$ cat src/rtl/seg_pkg.sv
// Shared 7-segment definitions: one code table used by both the encoder and the decoder.
// Patterns are normalised (1 = segment lit) and ordered g..a (bit6 = g, bit0 = a).
package seg_pkg;

  localparam logic [6:0] SEG_0     = 7'b0111111;
  localparam logic [6:0] SEG_1     = 7'b0000110;
  localparam logic [6:0] SEG_2     = 7'b1011011;
  localparam logic [6:0] SEG_3     = 7'b1001111;
  localparam logic [6:0] SEG_4     = 7'b1100110;
  localparam logic [6:0] SEG_5     = 7'b1101101;
  localparam logic [6:0] SEG_6     = 7'b1111101;
  localparam logic [6:0] SEG_7     = 7'b0000111;
  localparam logic [6:0] SEG_8     = 7'b1111111;
  localparam logic [6:0] SEG_9     = 7'b1101111;
  localparam logic [6:0] SEG_A     = 7'b1110111;
  localparam logic [6:0] SEG_B     = 7'b1111100;
  localparam logic [6:0] SEG_C     = 7'b0111001;
  localparam logic [6:0] SEG_D     = 7'b1011110;
  localparam logic [6:0] SEG_E     = 7'b1111001;
  localparam logic [6:0] SEG_F     = 7'b1110001;
  localparam logic [6:0] SEG_BLANK = 7'b0000000;

  localparam logic MODE_CC = 1'b1;
  localparam logic MODE_CA = 1'b0;

  typedef enum logic {
    SETTLE = 1'b0,
    LOCKED = 1'b1
  } seg_state_e;

endpackage

$ cat src/rtl/seg_lut.sv
// Combinational reverse lookup: normalised segment pattern -> hex digit plus legal/blank flags.
module seg_lut
  import seg_pkg::*;
(
  input  logic [6:0] pattern,
  output logic [3:0] digit,
  output logic       legal,
  output logic       is_blank
);

  always_comb begin
    digit = 4'h0;
    legal = 1'b1;
    case (pattern)
      SEG_0:   digit = 4'h0;
      SEG_1:   digit = 4'h1;
      SEG_2:   digit = 4'h2;
      SEG_3:   digit = 4'h3;
      SEG_4:   digit = 4'h4;
      SEG_5:   digit = 4'h5;
      SEG_6:   digit = 4'h6;
      SEG_7:   digit = 4'h7;
      SEG_8:   digit = 4'h8;
      SEG_9:   digit = 4'h9;
      SEG_A:   digit = 4'hA;
      SEG_B:   digit = 4'hB;
      SEG_C:   digit = 4'hC;
      SEG_D:   digit = 4'hD;
      SEG_E:   digit = 4'hE;
      SEG_F:   digit = 4'hF;
      default: legal = 1'b0;
    endcase
  end

  assign is_blank = (pattern == SEG_BLANK);

endmodule

$ cat src/rtl/seg_decoder.sv
// Recovers a hex digit from a raw 7-segment bus once the pattern has been stable
// for STABLE_CYCLES cycles after capture; reports legal, illegal or blank patterns.
module seg_decoder
  import seg_pkg::*;
#(
  parameter  int STABLE_CYCLES = 4,
  localparam int CNT_W         = $clog2(STABLE_CYCLES + 1)
) (
  input  logic       clk,
  input  logic       rst,
  input  logic       mode,
  input  logic [6:0] seg_in,
  output logic [3:0] hex_out,
  output logic       valid,
  output logic       err,
  output logic       blank,
  output logic       state_dbg
);

  // valid/err are single-cycle pulses with no ready: each stable episode produces at
  // most one of them, in the cycle the settle count completes; they are never high together.
  seg_state_e       state_q;
  logic [6:0]       sample_q;
  logic [6:0]       norm_d;
  logic [CNT_W-1:0] cnt_q;
  logic [3:0]       hex_q;
  logic             valid_q;
  logic             err_q;
  logic             blank_q;

  logic [3:0]       lut_digit;
  logic             lut_legal;
  logic             lut_blank;

  // A mode flip inverts norm_d, so it naturally restarts settling like any pattern change.
  assign norm_d = (mode == MODE_CC) ? seg_in : ~seg_in;

  seg_lut u_lut (
    .pattern  (sample_q),
    .digit    (lut_digit),
    .legal    (lut_legal),
    .is_blank (lut_blank)
  );

  always_ff @(posedge clk or posedge rst) begin
    if (rst) begin
      state_q  <= LOCKED;
      sample_q <= 7'b0;
      cnt_q    <= '0;
      hex_q    <= 4'h0;
      valid_q  <= 1'b0;
      err_q    <= 1'b0;
      blank_q  <= 1'b1;
    end else begin
      valid_q <= 1'b0;
      err_q   <= 1'b0;
      if (norm_d != sample_q) begin
        sample_q <= norm_d;
        cnt_q    <= '0;
        state_q  <= SETTLE;
      end else if (state_q == SETTLE) begin
        if (cnt_q == CNT_W'(STABLE_CYCLES - 1)) begin
          state_q <= LOCKED;
          if (lut_legal) begin
            hex_q   <= lut_digit;
            valid_q <= 1'b1;
            blank_q <= 1'b0;
          end else if (lut_blank) begin
            blank_q <= 1'b1;
          end else begin
            err_q   <= 1'b1;
            blank_q <= 1'b0;
          end
        end else begin
          cnt_q <= cnt_q + CNT_W'(1);
        end
      end
    end
  end

  assign hex_out   = hex_q;
  assign valid     = valid_q;
  assign err       = err_q;
  assign blank     = blank_q;
  assign state_dbg = state_q;

endmodule

$ cat config.mk
export PLATFORM = ihp-sg13g2
export DESIGN_NAME = seg_decoder
export DESIGN_NICKNAME = d
export VERILOG_FILES = /design/src/rtl/seg_pkg.sv /design/src/rtl/seg_lut.sv /design/src/rtl/seg_decoder.sv
export SDC_FILE = /design/constraint.sdc
export NUM_CORES = 1
export LEC_CHECK = 0
export BUFFER_PORTS_ARGS = -buffer_cell sg13g2_buf_2
export CAP_MARGIN = 20
export CORE_MARGIN = 20
export CORE_UTILIZATION = 44
export CTS_BUF_LIST = sg13g2_buf_2 sg13g2_buf_4 sg13g2_buf_8
export DETAILED_ROUTE_END_ITERATION = 16
export GPL_TIMING_DRIVEN = 0
export PLACE_DENSITY = 0.74
export REMOVE_ABC_BUFFERS = 1
export SETUP_SLACK_MARGIN = 0.5
export SLEW_MARGIN = 20
export SYNTH_ARGS = -nofsm -noshare
export SYNTH_HDL_FRONTEND = slang
export SYNTH_SLANG_ARGS = --single-unit
$ cat constraint.sdc
create_clock -name clk -period 2.5 [get_ports clk]
set_clock_uncertainty 0.2 [all_clocks]
set_input_delay 0.125 -clock clk [delete_from_list [all_inputs] [get_ports clk]]
set_output_delay 0.125 -clock clk [all_outputs]
set_load 0.05 [all_outputs]
==> flow_summary.yaml, run 1 <==
route:
  drc: 0
  route.metal4.wl_um: 118
  drtIter0Drc: 66
  wl_per_cell_um: 21.8
  dr.pass1.iters: 4
  routed-via-count: 1036
  postRouteAntennaNets: 0
  metal2Wirelength_mm: 2.05
  route.metal3.wl_mm: 1.63
  wirelength_mm: 3.80
  routed_via_density: 5.95
placed_design:
  port_buffers: 17
  dp_cells: 160
  globalplace.congestion: 0.534
  pre_cts_ws_ns: 0.694
  dp_hpwl_mm: 3.08
global_routing:
  antenna_found_initial: 0
  grt_max_degree: 9
  grt_use_total_pct: 4.75
  grt_pass1_wl_mm: 6.39
  grt_pass1_vias: 1052
  grt_overflow: 0
floorplanning:
  fp.dieW_um: 110
  num_rows: 17
  dieArea_um2: 12100
  die_y_um: 110
  n_tap_cell: 0
  ios: 18
  initial_core_util_pct: 48.3
  coreArea_um2: 4470
timing:
  rsz0062_at_grt: "no"
  drv_fanout: 0
  max_slew_margin_pct: 89.9
  timing.final.crit_period_ns: 1.81
  fmax_mhz: 554
  timing.hold.ws_ns: 0.0601
  timing.final.crit_share_pct: 72.2
  tns_ns: 0
  hold_violations: 0
  drv_slew: 0
  setup_violations: 0
  finalWorstSetupSlack_ns: 0.694
  worst_pin_slew_ns: 0.252
worst_setup_path:
  cp_max_fo: 8
  r2r_start: "sample_q[6]"
  cp-startpoint: "sample_q[6]"
  crit_path_cell_trace: "buf_1 > xnor2_1 > and4_1 > a22oi_1 > nor3_2 > o21ai_1 > mux2_1"
  endpoint_kind: "flip-flop"
  cp_data_required_time_ns: 2.37
  crit_type: "reg2reg"
  slowest_delay_ns: 0.23
  slowest_stage: "dfrbpq_1"
  crit_arrival_ns: 1.68
  critical_path.startpoint_type: "flip-flop"
logic_synthesis:
  yosysUniqueCellTypes: 25
  netlist_instances: 137
  postSynthAreaPerCell_um2: 15.8
  yosys_warnings: 1
  synth-seq-area-share_pct: 40.8
  synth_area_um2: 2160
  ys_ff_latch: 18
  synth_top_flop_cell: "dfrbpq_1"
clock_tree:
  worstSkewPairLatency_ns: 0.19
  postCtsHoldBufs: 7
  cts_tree: "built"
  cts.sinks: 18
  postCtsSetupBuffers: 0
  htree_levels: 2
  clockBufferDepth: 2
  clk_pin_slew_worst_paths_ns: 0.04
  cts_resized: 0
  cts-root-buf: "buf_4"
  cts_buffers: 5
flow_run:
  max_cap_viol_count: 0
hold_path:
  hp-class: "in2async"
layout:
  final_util_pct: 55.9
  areaGrowthSynthToFinish_pct: 15.9
  final_net_count: 184
  antennaDiodeCount: 0
  drive_above_1_share_pct: 14.9
  fin_cells: 174
power_and_ir_drop:
  internal_power_uw: 514
  p_per_area_nw_per_um2: 257
  pwr-share-seq_pct: 62.0
  switching_power_uw: 128
  p_leak_nw: 134
  vdd_drop_max_mv: 2.57
  p_comb_share_pct: 16.1
  switching_share_pct: 19.9
  clkPwrFrac_pct: 22.0
run_status:
  status: "completed"
kinds of logic (layout without fill, tap and decap cells):
group	Yosys count	count (layout)	share of synthesized area [%]
and+or+nand+nor	57	57	26.3
AOI/OAI and AO/OA	25	25	11.6
DFF	18	18	40.8
buffers and inverters	18	55	7.65
xor gates and xnor gates	14	14	9.41
muxes	5	5	4.20
per-layer routing:
layer   part of all wire, %  track usage (%)  up-vias
Metal2                   54             12.5      452
Metal1                    -                -      558
Metal5                    0                0        -
Metal3                   43             7.18       26
Metal4                  3.1                0        0
metrics by stage:
| step | instance area [um^2] | total power, mW |
|---|---|---|
| 6_report | 2500 | 0.642 |
| 3_5_place_dp | 2300 | 0.498 |
| 3_3_place_gp | 2200 | 0.486 |
| 2_1_floorplan | 2050 | 0.466 |
| 4_1_cts | 2500 | 0.646 |
| 5_1_grt | 2500 | 0.672 |
flip-flops by register name, summed over array words and instances, names as in the netlist:
| signal | flops |
|---|---|
| blank | 1 |
| sample_q | 7 |
| err | 1 |
| valid | 1 |
| cnt_q | 3 |
| state_dbg | 1 |
| hex_out | 4 |
layout make-up:
| class | count | area (um^2) |
|---|---|---|
| Inverter | 10 | 54.4 |
| Sequential cell | 18 | 882 |
| Multi-Input combinational cell | 101 | 1110 |
| Clock inverter | 2 | 10.9 |
| Fill cell | 253 | 1970 |
| Timing Repair Buffer | 38 | 370 |
| Clock buffer | 5 | 72.6 |
worst max-delay path, delay by kind of cell (launching register included):
kind            cells  cell delay, ns
buf+inv             1            0.19
compound gates      2            0.33
mux                 1            0.18
flops               1            0.23
simple gates        2            0.41
xor+xnor            1            0.15
final timing paths:
kind | endpoint | slack (ns) | cells after the start
worst max-delay path | hex_out[1] | 0.69 | 7
worst min-delay path | valid | 0.06 | 3
worst max register to register | hex_out[1] | 0.69 | 7
worst min register to register | cnt_q[2] | 0.09 | 1
max in group asynchronous | sample_q[0] | 1.74 | 4
min in group clk | state_dbg | 0.09 | 4
power by group through the flow:
stage / clock [mW] / combinational (mW) / sequential [mW]
floorplan: 0 / 0.0540 / 0.412
global placement: 0 / 0.0682 / 0.418
detailed placement: 0 / 0.0961 / 0.402
CTS: 0.145 / 0.103 / 0.398
global route: 0.158 / 0.115 / 0.399
finish: 0.141 / 0.103 / 0.398
placed cells by master, fill, tap and decap left out:
cell	n
dfrbpq_1	18
buf_2	17
xnor2_1	14
buf_1	14
inv_1	12
nand2_1	11
o21ai_1	9
a21oi_1	7
nand3_1	7
nor2_1	7
dlygate4sd3_1	7
nor2b_1	6
mux2_1	5
and3_1	5
and2_1	5
a22oi_1	5
buf_4	5
a21o_1	4
nor3_1	4
nor4_2	3
nand4_1	3
nor4_1	2
and4_1	2
or2_1	1
nor3_2	1
cell usage after synthesis, drive strengths merged, types with 6 or more instances:
master / n / share of area [%]
inv: 10 / 2.5
nor2b: 6 / 2.5
o21ai: 9 / 3.8
dfrbpq: 18 / 41
nor2: 7 / 2.4
xnor2: 14 / 9.4
nand2: 11 / 3.7
nand3: 7 / 2.9
buf: 8 / 5.1
a21oi: 7 / 2.9
No activity file was read; power rests on OpenSTA's default activity.
==> run 2, diff against run 1 <==
ABC_AREA = 1   (was not set)
PLACE_DENSITY = 0.77   (was 0.74)
clock period = 1.6 ns   (was 2.5 ns; I/O delays follow)
==> flow_summary.yaml, run 2 <==
logic_synthesis:
  ys_ff_latch: 18
  synth_common_cells: "41 x nand2_1, 27 x nor2_1, 25 x inv_1"
  synth_top_area_share_pct: 42.3
  postSynthAreaPerCell_um2: 12.8
  synth_area_um2: 2090
  synth_top_flop_cell: "dfrbpq_1"
  synth_area_leaders: "dfrbpq_1 42%, nand2_1 14%, nor2_1 9.4%"
  yosysUniqueCellTypes: 19
  synth-seq-area-share_pct: 42.3
  netlist_instances: 163
  yosysMostFrequentCell: "nand2_1"
  yosys_warnings: 1
  yosys.area.top_type: "dfrbpq_1"
timing:
  drv_fanout: 0
  timing.final.crit_period_ns: 1.32
  hold_violations: 0
  timing.final.crit_share_pct: 82.7
  worst_pin_slew_ns: 0.225
  fmax_mhz: 756
  drv_slew: 0
  setup_violations: 0
  finalWorstSetupSlack_ns: 0.277
  max_slew_margin_pct: 91.0
  rsz0062_at_grt: "yes"
  tns_ns: 0
worst_setup_path:
  endpoint_kind: "flip-flop"
  cp.buffers_inverters: 4
  r2r_setup_slack_ns: 0.28
  slowest_stage: "dfrbpq_2"
  cp_data_required_time_ns: 1.48
  endpoint: "valid"
  crit_path_cell_trace: "buf_1 > nand2_1 > nand2_1 > nand3_1 > nor3_2 > buf_8 > nand2_2 > buf_1 > inv_1"
  r2r_start: "sample_q[4]"
  slowest_delay_ns: 0.22
  cp-startpoint: "sample_q[4]"
  cp_max_fo: 7
  crit_arrival_ns: 1.20
  path_depth: 9
  critical_path.startpoint_type: "flip-flop"
  r2r_cells: 9
  r2r-end: "valid"
  cp_top_family: "simple AND/OR/NAND/NOR gates"
  crit_type: "reg2reg"
power_and_ir_drop:
  p_leak_nw: 124
  p_per_area_nw_per_um2: 366
  vdd_drop_max_mv: 2.39
clock_tree:
  cts-root-buf: "buf_2"
  cts_buffers: 5
  clockBufferDepth: 2
  htree_levels: 2
  clk_pin_slew_worst_paths_ns: 0.06
  worstSkewPairLatency_ns: 0.19
  cts_tree: "built"
  cts.sinks: 18
flow_run:
  max_cap_viol_count: 0
layout:
  final_common_cell: "nand2_1"
  fillers: 266
  areaGrowthSynthToFinish_pct: 23.4
  top_register: "sample_q"
  drive_above_1_share_pct: 27.5
  largest_register_ffs: 7
  final_net_count: 217
  layout_common_cells: "33 x nand2_1, 24 x buf_2, 22 x inv_1"
  final_util_pct: 58.4
  antennaDiodeCount: 0
floorplanning:
  ios: 18
  n_tap_cell: 0
  die_y_um: 109
  num_rows: 17
  dieArea_um2: 11900
  fp.dieW_um: 109
  coreArea_um2: 4410
  initial_core_util_pct: 47.3
route:
  dr.pass1.iters: 4
  wl_per_cell_um: 18.5
  drc: 0
  metal2Wirelength_mm: 2.13
  routed_via_density: 5.37
  postRouteAntennaNets: 0
  routed-via-count: 1112
  drtIter0Drc: 82
  wirelength_mm: 3.83
  route.metal4.wl_um: 144
  route.metal3.wl_mm: 1.56
global_routing:
  antenna_found_initial: 0
  grt_pass1_vias: 1080
  grt_max_degree: 9
  grt_pass1_wl_mm: 6.14
  grt_use_total_pct: 4.57
  grt_overflow: 0
placed_design:
  globalplace.congestion: 0.524
  dp_hpwl_mm: 2.70
  port_buffers: 17
  pre_cts_ws_ns: 0.0646
run_status:
  status: "completed"
hold_path:
  hp-class: "in2async"
==> run 2: cell count changes after synthesis, sizes merged, moves of 6 or more <==
cell   delta
a21oi     -6
buf       -7
inv      +16
nand2    +32
nand3    +10
nor2     +20
==> run 2: worst register-to-register path: stages (launching register included) <==
cell and delay (ns):
dfrbpq_2 0.22, buf_1 0.09, nand2_1 0.07, nand2_1 0.05, nand3_1 0.15, nor3_2 0.14
buf_8 0.11, nand2_2 0.08, buf_1 0.09, inv_1 0.02
==> run 2: cell type report <==
cell class | instances | area, um^2 | share of cell area, %
Inverter | 26 | 152 | 5.92
Clock buffer | 5 | 45.4 | 1.76
Clock inverter | 2 | 10.9 | 0.423
Multi-Input combinational cell | 118 | 1090 | 42.1
Sequential cell | 18 | 891 | 34.6
Timing Repair Buffer | 38 | 390 | 15.2
==> run 2: worst min path at each step <==
stage	from	endpoint	slack (ns)	cells after the start
after floorplan	seg_in[4]	sample_q[4]	-0.03	1
after global placement	seg_in[1]	sample_q[1]	0.05	2
final	rst	state_dbg	0.005	3
after detailed placement	seg_in[4]	sample_q[4]	0.06	2
after CTS	seg_in[4]	sample_q[4]	-0.16	2
after global routing	rst	err	0.01	3
==> run 2: routing by layer <==
layer / vias up / global-route usage, % / share of wire (%)
Metal5: - / 0 / 0
Metal3: 31 / 7.14 / 41
Metal1: 604 / - / -
Metal4: 0 / 0 / 3.8
Metal2: 477 / 11.7 / 55
==> run 2: report_power, final <==
part	switching [mW]	total [mW]	internal, mW
sequential	0.0129	0.632	0.619
combinational	0.0744	0.139	0.0650
clock	0.104	0.170	0.0659
==> run 2: cells by family after synthesis <==
logic type	after synthesis	share of synthesized area, %
AOI/OAI and AO/OA	6	2.78
xor gates and xnor gates	9	6.26
buffers and inverters	27	9.04
DFF	18	42.3
and+or+nand+nor	103	39.7
==> run 2: per-stage QoR <==
step / std cells / hold slack [ns] / power, mW / instance area (um^2)
finish: 207 / 0.00516 / 0.942 / 2570
global route: 207 / 0.0122 / 0.980 / 2570
CTS: 203 / -0.156 / 0.931 / 2500
detailed placement: 183 / 0.0581 / 0.735 / 2220
global placement: 179 / 0.0546 / 0.730 / 2200
floorplan: 162 / -0.0267 / 0.705 / 2040
==> run 2: repair_timing <==
action                                  4_1_cts  5_1_grt
pin swaps                                     3        6
setup buffers                                 7        3
gates resized for setup                      20       10
endpoints found under the setup margin       11       11
endpoints found under the hold margin         7        1
hold buffers                                  6        1
==> run 3, diff against run 2 <==
PLACE_DENSITY = 0.75   (was 0.77)
clock period = 1.25 ns   (was 1.6 ns; I/O delays follow)
==> flow_summary.yaml, run 3 (same netlist as run 2, synthesis figures left out) <==
worst_setup_path:
  cp-startpoint: "sample_q[2]"
  crit_arrival_ns: 1.20
  r2r_start: "sample_q[2]"
  cp_data_required_time_ns: 1.13
  crit_type: "reg2reg"
  slowest_delay_ns: 0.22
  crit_path_cell_trace: "inv_2 > nor2_1 > nand2_1 > nor2_2 > nor2_1 > nand2_1 > nor2_1 > nand2_2 > nand2_2 > nand2_1 > nand2_1"
  cp_max_fo: 5
  critical_path.startpoint_type: "flip-flop"
  crit_path_frequent_cell: "nand2_1"
  endpoint_kind: "flip-flop"
  slowest_stage: "dfrbpq_1"
timing:
  max_slew_margin_pct: 90.9
  rsz0062_at_grt: "yes"
  timing.hold.ws_ns: -0.164
  tns_ns: -0.264
  hold_violations: 9
  drv_fanout: 0
  fmax_mhz: 759
  timing.final.crit_period_ns: 1.32
  drv_slew: 0
  timing.final.crit_share_pct: 105
  setup_violations: 6
  worst_pin_slew_ns: 0.227
  finalWorstSetupSlack_ns: -0.0675
power_and_ir_drop:
  vdd_drop_max_mv: 3.05
  clkPwrFrac_pct: 18.1
  p_leak_nw: 123
  switching_share_pct: 19.5
  p_comb_share_pct: 12.4
  internal_power_uw: 938
  pwr-share-seq_pct: 69.4
  p_per_area_nw_per_um2: 442
  switching_power_uw: 227
placed_design:
  port_buffers: 17
  globalplace.congestion: 0.517
  dp_hpwl_mm: 2.72
  dp_cells: 183
layout:
  areaGrowthSynthToFinish_pct: 26.2
  antennaDiodeCount: 0
  top_register: "sample_q"
  drive_above_1_share_pct: 25.7
  final_net_count: 220
  fin_cells: 210
  final_common_cell: "nand2_1"
  layout_common_cells: "38 x nand2_1, 25 x nor2_1, 22 x buf_1"
  largest_register_ffs: 7
floorplanning:
  fp.dieW_um: 109
  num_rows: 17
  n_tap_cell: 0
  dieArea_um2: 11900
  ios: 18
  initial_core_util_pct: 47.3
  coreArea_um2: 4410
  die_y_um: 109
clock_tree:
  worstSkewPairLatency_ns: 0.20
  cts_tree: "built"
  cts-root-buf: "buf_2"
  cts.sinks: 18
  cts_buffers: 5
  htree_levels: 2
  clk_pin_slew_worst_paths_ns: 0.06
  clockBufferDepth: 2
hold_path:
  hp-start: "seg_in[4]"
  hp-class: "in2reg"
flow_run:
  max_cap_viol_count: 0
route:
  routed_via_density: 5.19
  wirelength_mm: 3.59
  dr.pass1.iters: 6
  drtIter0Drc: 58
  wl_per_cell_um: 17.1
  postRouteAntennaNets: 0
  routed-via-count: 1089
  drc: 0
global_routing:
  antenna_found_initial: 0
  grt_pass1_vias: 1086
  grt_use_total_pct: 4.56
  grt_overflow: 0
  grt_pass1_wl_mm: 6.06
  grt_max_degree: 9
run_status:
  status: "complete, but fails checks"
  violations: "negative hold slack, negative setup slack"
-- run 3: changes by cell type in the layout (fill, tap and decap cells not counted), sizes merged --
cell,before,now
buf,36,46
dlygate4sd3,7,0
-- run 3: layer usage --
layer	track usage (%)	vias to the layer above	routed length (um)
Metal5	0	-	3
Metal4	0	2	108
Metal3	6.90	22	1530
Metal1	-	605	-
Metal2	12.0	460	1940
-- run 3: cell type report --
| class | instances | area [um^2] |
|---|---|---|
| clock buffers | 5 | 45.4 |
| multi-input cells | 118 | 1040 |
| repair buffers | 41 | 470 |
| flip-flops and latches | 18 | 905 |
| inverters | 26 | 160 |
| fillers | 267 | 1780 |
| clock inverters | 2 | 10.9 |
-- run 3: path summary, 6_finish.rpt --
path	slack, ns	to	depth (start not counted)
hold reg to reg	0.09	cnt_q[2]	2
min in group asynchronous	-0.01	state_dbg	3
hold / removal	-0.16	sample_q[4]	2
setup / recovery	-0.07	hex_out[1]	11
max in group asynchronous	0.57	sample_q[3]	4
setup reg to reg	-0.07	hex_out[1]	11
-- run 3: critical path: cells and delay by family, from the launching register on --
| kind | cells | cell delay (ns) |
|---|---|---|
| buffers and inverters | 1 | 0.06 |
| flip-flops | 1 | 0.22 |
| AND/OR/NAND/NOR | 10 | 0.73 |
-- run 3: power groups by stage --
| stage | Sequential [mW] | Clock [mW] | Combinational [mW] |
|---|---|---|---|
| 2_1_floorplan | 0.812 | 0 | 0.0904 |
| 3_3_place_gp | 0.815 | 0 | 0.120 |
| 3_5_place_dp | 0.815 | 0 | 0.126 |
| 4_1_cts | 0.808 | 0.223 | 0.140 |
| 5_1_grt | 0.809 | 0.247 | 0.165 |
| 6_report | 0.809 | 0.211 | 0.145 |
-- run 3: stage by stage --
stage	hold slack (ns)	total power, mW	worst slack [ns]	instance area [um^2]	util (%)
2_1_floorplan	-0.0442	0.902	0.0533	2040	-
3_3_place_gp	0.0404	0.935	-0.136	2200	49.8
3_5_place_dp	0.0461	0.941	-0.273	2220	50.4
4_1_cts	-0.174	1.17	-0.0398	2580	58.6
5_1_grt	-0.177	1.22	-0.167	2630	59.7
6_report	-0.164	1.16	-0.0675	2630	59.7
-- run 3: timing repair --
item	CTS	global route
pin swaps	7	3
setup endpoints to repair	19	19
resized for setup	38	7
setup buffers	16	4
endpoints found under the hold margin	9	9
